$ cat src/rtl/lif_enc_pkg.sv
// Shared types and constants for the LIF rate encoder.
// LFSR constants only matter when LIF_ENC_LFSR_EN is defined.
package lif_enc_pkg;

  typedef enum logic [1:0] {
    IDLE,
    RUN,
    DONE
  } state_t;

  localparam int unsigned NUM_CH_DEF = 8;
  localparam int unsigned VAL_W_DEF  = 8;
  localparam int unsigned WIN_W_DEF  = 8;

  localparam logic [15:0] LFSR_SEED = 16'hACE1;
  // Right-shift Galois form of x^16+x^14+x^13+x^11+1
  localparam logic [15:0] LFSR_TAPS = 16'hB400;
  localparam logic [7:0]  CH_MASK   = 8'h1D;

  function automatic logic [15:0] lfsr_step(input logic [15:0] s);
    return {1'b0, s[15:1]} ^ (s[0] ? LFSR_TAPS : 16'h0000);
  endfunction

endpackage

$ cat src/rtl/lif_enc_channel.sv
// One encoder channel: intensity register, accumulate-and-carry (or LFSR
// threshold compare when LIF_ENC_LFSR_EN is defined) and the spike bit.
module lif_enc_channel
  import lif_enc_pkg::*;
#(
  parameter int VAL_W = VAL_W_DEF
) (
  input  logic             clk,
  input  logic             rst,
  input  logic             load,
  input  logic [VAL_W-1:0] data,
  input  logic             step,
`ifdef LIF_ENC_LFSR_EN
  input  logic [VAL_W-1:0] thresh,
`endif
  output logic             spike
);

  logic [VAL_W-1:0] val;

`ifdef LIF_ENC_LFSR_EN
  always_ff @(posedge clk) begin
    if (rst) begin
      val   <= '0;
      spike <= 1'b0;
    end else if (load) begin
      val   <= data;
      spike <= 1'b0;
    end else begin
      spike <= step && (val > thresh);
    end
  end
`else
  logic [VAL_W-1:0] acc;
  logic [VAL_W:0]   sum;

  always_comb begin
    sum = {1'b0, acc} + {1'b0, val};
  end

  always_ff @(posedge clk) begin
    if (rst) begin
      val   <= '0;
      acc   <= '0;
      spike <= 1'b0;
    end else if (load) begin
      val   <= data;
      acc   <= '0;
      spike <= 1'b0;
    end else if (step) begin
      acc   <= sum[VAL_W-1:0];
      spike <= sum[VAL_W];
    end else begin
      spike <= 1'b0;
    end
  end
`endif

endmodule

$ cat src/rtl/lif_spike_encoder.sv
// Rate encoder: per-channel intensities -> spike trains over window_len steps.
// Define LIF_ENC_LFSR_EN for stochastic LFSR encoding instead of accumulate-and-carry.
module lif_spike_encoder
  import lif_enc_pkg::*;
#(
  parameter int NUM_CH = NUM_CH_DEF,
  parameter int VAL_W  = VAL_W_DEF,
  parameter int WIN_W  = WIN_W_DEF
) (
  input  logic                    clk,
  input  logic                    rst,
  input  logic                    in_valid,
  output logic                    in_ready,
  input  logic [NUM_CH*VAL_W-1:0] in_data,
  input  logic [WIN_W-1:0]        window_len,
  input  logic                    step_en,
  output logic [NUM_CH-1:0]       spikes,
  output logic                    spike_valid,
  output logic                    busy,
  output logic                    done
);

  state_t           state, state_next;
  logic [WIN_W-1:0] cnt, cnt_next, limit;
  logic             load, step, last_step;

  assign load      = (state == IDLE) && in_valid;
  assign step      = (state == RUN) && step_en;
  assign cnt_next  = cnt + WIN_W'(1);
  // Compare against the incremented count so limit 2^WIN_W-1 never wraps
  assign last_step = (cnt_next == limit);

  always_ff @(posedge clk) begin
    if (rst) state <= IDLE;
    else     state <= state_next;
  end

  always_comb begin
    state_next = state;
    case (state)
      IDLE: if (in_valid) state_next = (window_len == '0) ? DONE : RUN;
      RUN:  if (step_en && last_step) state_next = DONE;
      DONE: state_next = IDLE;
      default: state_next = IDLE;
    endcase
  end

  always_comb begin
    in_ready = (state == IDLE);
    busy     = (state == RUN);
    done     = (state == DONE);
  end

  always_ff @(posedge clk) begin
    if (rst) begin
      cnt         <= '0;
      limit       <= '0;
      spike_valid <= 1'b0;
    end else begin
      spike_valid <= step;
      if (load) begin
        cnt   <= '0;
        limit <= window_len;
      end else if (step) begin
        cnt <= cnt_next;
      end
    end
  end

`ifdef LIF_ENC_LFSR_EN
  logic [15:0] lfsr;

  always_ff @(posedge clk) begin
    if (rst || load) lfsr <= LFSR_SEED;
    else if (step)   lfsr <= lfsr_step(lfsr);
  end
`endif

  for (genvar i = 0; i < NUM_CH; i++) begin : g_ch
`ifdef LIF_ENC_LFSR_EN
    localparam logic [31:0]      MASK_FULL = i * CH_MASK;
    localparam logic [VAL_W-1:0] MASK      = MASK_FULL[VAL_W-1:0];
    logic [VAL_W-1:0] thresh;
    assign thresh = lfsr[VAL_W-1:0] ^ MASK;
`endif
    lif_enc_channel #(
      .VAL_W(VAL_W)
    ) u_ch (
      .clk   (clk),
      .rst   (rst),
      .load  (load),
      .data  (in_data[i*VAL_W +: VAL_W]),
      .step  (step),
`ifdef LIF_ENC_LFSR_EN
      .thresh(thresh),
`endif
      .spike (spikes[i])
    );
  end

endmodule
$ cat config.mk
export PLATFORM = asap7
export DESIGN_NAME = lif_spike_encoder
export DESIGN_NICKNAME = d
export VERILOG_FILES = /design/src/rtl/lif_enc_pkg.sv /design/src/rtl/lif_enc_channel.sv /design/src/rtl/lif_spike_encoder.sv
export SDC_FILE = /design/constraint.sdc
export NUM_CORES = 1
export LEC_CHECK = 0
export ABC_AREA = 1
export BUFFER_PORTS_ARGS = -buffer_cell BUFx2_ASAP7_75t_R
export CORE_ASPECT_RATIO = 0.9
export CORE_MARGIN = 2
export CORE_UTILIZATION = 46
export CORNER = TC
export DETAILED_ROUTE_END_ITERATION = 12
export GPL_TIMING_DRIVEN = 0
export PLACE_DENSITY = 0.75
export SYNTH_ARGS = -nofsm -noshare
export SYNTH_HDL_FRONTEND = slang
export SYNTH_SLANG_ARGS = --single-unit
$ cat constraint.sdc
# times in ps, capacitances in fF
create_clock -name clk -period 950 [get_ports clk]
set_clock_uncertainty 10 [all_clocks]
set_input_delay 190 -clock clk [delete_from_list [all_inputs] [get_ports clk]]
set_output_delay 190 -clock clk [all_outputs]
set_load 10 [all_outputs]
==> flow_metrics.py <==
metrics = {
    "status": {
        "outcome": "complete, no violations",
    },
    "detailed_routing": {
        "firstDrtPassIters": 4,
        "post_drt_wl_per_cell_um": 2.21,
        "drc": 0,
        "wl_um": 2680,
        "via_per_inst": 7.10,
        "vias": 8603,
        "initialDrtViolationCount": 131,
        "ant_nets": 0,
    },
    "synth": {
        "syn_inst": 979,
        "synth_fp_nets": 1072,
        "yosysTopAreaCellShare_pct": 35.6,
        "synth-seq-cells": 155,
        "ys_seq_area_share_pct": 35.6,
        "yosysUniqueCellTypes": 36,
        "synth_ff_type": "DFFHQNx1",
        "synth.most_common_cell": "DFFHQNx1",
        "synth_area_leaders": "DFFHQNx1 (36%), OA21x2 (12%), AOI21x1 (10%)",
        "synthArstFlopShare_pct": 0,
        "yosysWarnings": 1,
        "synth_common_cells": "DFFHQNx1 (155), OA21x2 (154), INVx1 (119), AOI21x1 (112), NOR2x1 (66)",
        "synth_top_area_cell": "DFFHQNx1",
        "synth_area_per_cell_um2": 0.130,
        "synth_area_um2": 127,
    },
    "setup_path": {
        "crit_arrival_ps": 258,
        "critical_path_class": "register to primary output",
        "rr_endpoint": "g_ch[7].u_ch.acc[6]",
        "cp-start-kind": "register",
        "worstReg2RegStart": "g_ch[7].u_ch.val[0]",
        "path_max_fanout": 6,
        "cp.required_ps": 750,
        "reg2reg_setup_slack_ps": 607,
        "rr_worst_depth": 11,
        "end_kind": "primary output",
    },
    "hold_path": {
        "min_to": "g_ch[4].u_ch.acc[0]",
        "hp-class": "register to register",
        "min-delay-start": "g_ch[4].u_ch.acc[0]",
        "min_path_cells": 1,
    },
    "clock_network": {
        "cts_tree": "built",
        "path_clk_slew_ps": 18,
        "clk_latency_ps": 86,
        "postCtsSetupBuffers": 0,
        "clock-sinks": 155,
        "cts_hold_buf": 0,
        "cts-resized-gates": 0,
        "h-tree-depth": 4,
        "cts_buffer_depth": 2,
        "cts_buffers": 17,
        "root_buffer": "BUFx4",
    },
    "pwr": {
        "cellLeakagePower_nw": 130,
        "peakVddDrop_mv": 1.39,
        "p_per_area_nw_per_um2": 3670,
        "power.total_mw": 0.523,
    },
    "flow_run": {
        "cap_violations": 0,
    },
    "placement": {
        "gp_congestion": 0.566,
        "io_buffers": 87,
        "hpwl_um": 2010,
    },
    "floorplanning": {
        "rows": 57,
        "die_area_um2": 426,
        "initial_core_util_pct": 47.4,
        "die_y_um": 19.8,
        "core_um2": 268,
        "fp.dieW_um": 21.5,
        "io_pins": 88,
    },
    "timing": {
        "hold_slack_ps": 53.2,
        "timing.slew.headroom_pct": 65.0,
        "fmax_mhz": 2190,
        "hold_viol_final": 0,
        "finalSetupViolCount": 0,
        "tightest_slew_ps": 112,
        "rsz0062_at_grt": "false",
        "period_minus_slack_ps": 458,
        "timing.setup.tns_ps": 0,
        "report.final.slew_viol_count": 0,
        "finalCritPeriodShare_pct": 48.2,
    },
    "global_routing": {
        "grtUsageTotal_pct": 7.72,
        "grt.overflow.total": 0,
        "grt_pass1_vias": 7947,
        "grt_pass1_wl_um": 4160,
        "grt_max_degree": 17,
    },
    "final_layout": {
        "syn2layout_area_growth_pct": 11.9,
        "finalNetCount": 1178,
        "n_antenna_cell": 0,
        "drive_above_1_share_pct": 41.2,
    },
}
cells in the final DEF, fill, tap and decap left out, types with 2 or more instances in the layout:
cell,count
DFFHQNx1,155
OA21x2,154
BUFx2,138
INVx1,119
AOI21x1,112
NOR2x1,66
AO21x1,59
NAND2x1,52
XNOR2x2,34
XOR2x2,33
OA211x2,21
AND3x1,20
BUFx10,20
OAI21x1,19
AND2x2,18
FAx1,17
OR2x2,7
AOI22x1,6
BUFx3,6
NOR3x1,5
OR3x1,5
INVx3,5
NAND3x1,3
AO22x1,2
AO221x1,2
NOR2x2,2
NAND2x2,2
AO211x2,2
registers in the layout, summed over array words and instances (netlist names):
name             flops
cnt                  8
g_ch.u_ch.acc       64
g_ch.u_ch.spike      8
g_ch.u_ch.val       64
limit                8
spike_valid          1
state                2
stage by stage:
step	cell area, um2	cells	worst slack [ps]	util [%]
2_1_floorplan	127	979	561	-
3_3_place_gp	137	1180	487	51.0
3_5_place_dp	137	1180	486	51.0
4_1_cts	142	1212	491	53.0
5_1_grt	142	1212	481	53.0
6_report	142	1212	492	53.0
critical path: stages, from the launching register on:
cell and delay, ps:
DFFHQNx1 66, INVx1 22, NOR2x1 33, BUFx2 48
kinds of logic after synthesis:
family	share of synthesized area, %
simple gates	13.2
buf+inv	7.69
compound gates	32.1
flops	35.6
fa+ha+maj	2.83
xor+xnor	8.59
layout make-up:
class	instances	area [um2]
Buffer	56	4.43
Multi-Input combinational cell	647	72.2
Sequential cell	155	45.2
Timing Repair Buffer	87	6.34
Fill cell	1399	126
Clock inverter	7	0.583
Tap cell	114	3.32
Clock buffer	25	4.84
Inverter	121	5.35
how the worst max path moves through the flow:
stage / from / end / slack, ps / cells after the start
floorplan: in_valid / g_ch[2].u_ch.val[0] / 561 / 6
CTS: state[1] / busy / 491 / 3
global route: state[1] / busy / 481 / 3
finish: state[1] / busy / 492 / 3
global placement: in_valid / g_ch[2].u_ch.acc[4] / 487 / 7
detailed placement: in_valid / g_ch[2].u_ch.acc[4] / 486 / 7
routing by layer:
layer | share of wire, % | global-route usage [%] | vias to the layer above | routed length (um)
M7 | 0 | 0 | - | 0
M6 | 0 | 0 | 0 | 0
M5 | 3.5 | 1.86 | 2 | 93
M4 | 10 | 2.41 | 64 | 268
M3 | 46 | 14.9 | 446 | 1240
M2 | 40 | 18.5 | 4691 | 1080
M1 | - | - | 3400 | -
where the power goes:
part / leakage [nW] / internal, mW / switching [mW]
registers: 34.6 / 0.214 / 0.0155
logic: 87.2 / 0.0522 / 0.0561
clock network: 7.84 / 0.108 / 0.0772
total: 130 / 0.374 / 0.149
No activity file was read; power rests on OpenSTA's default activity.
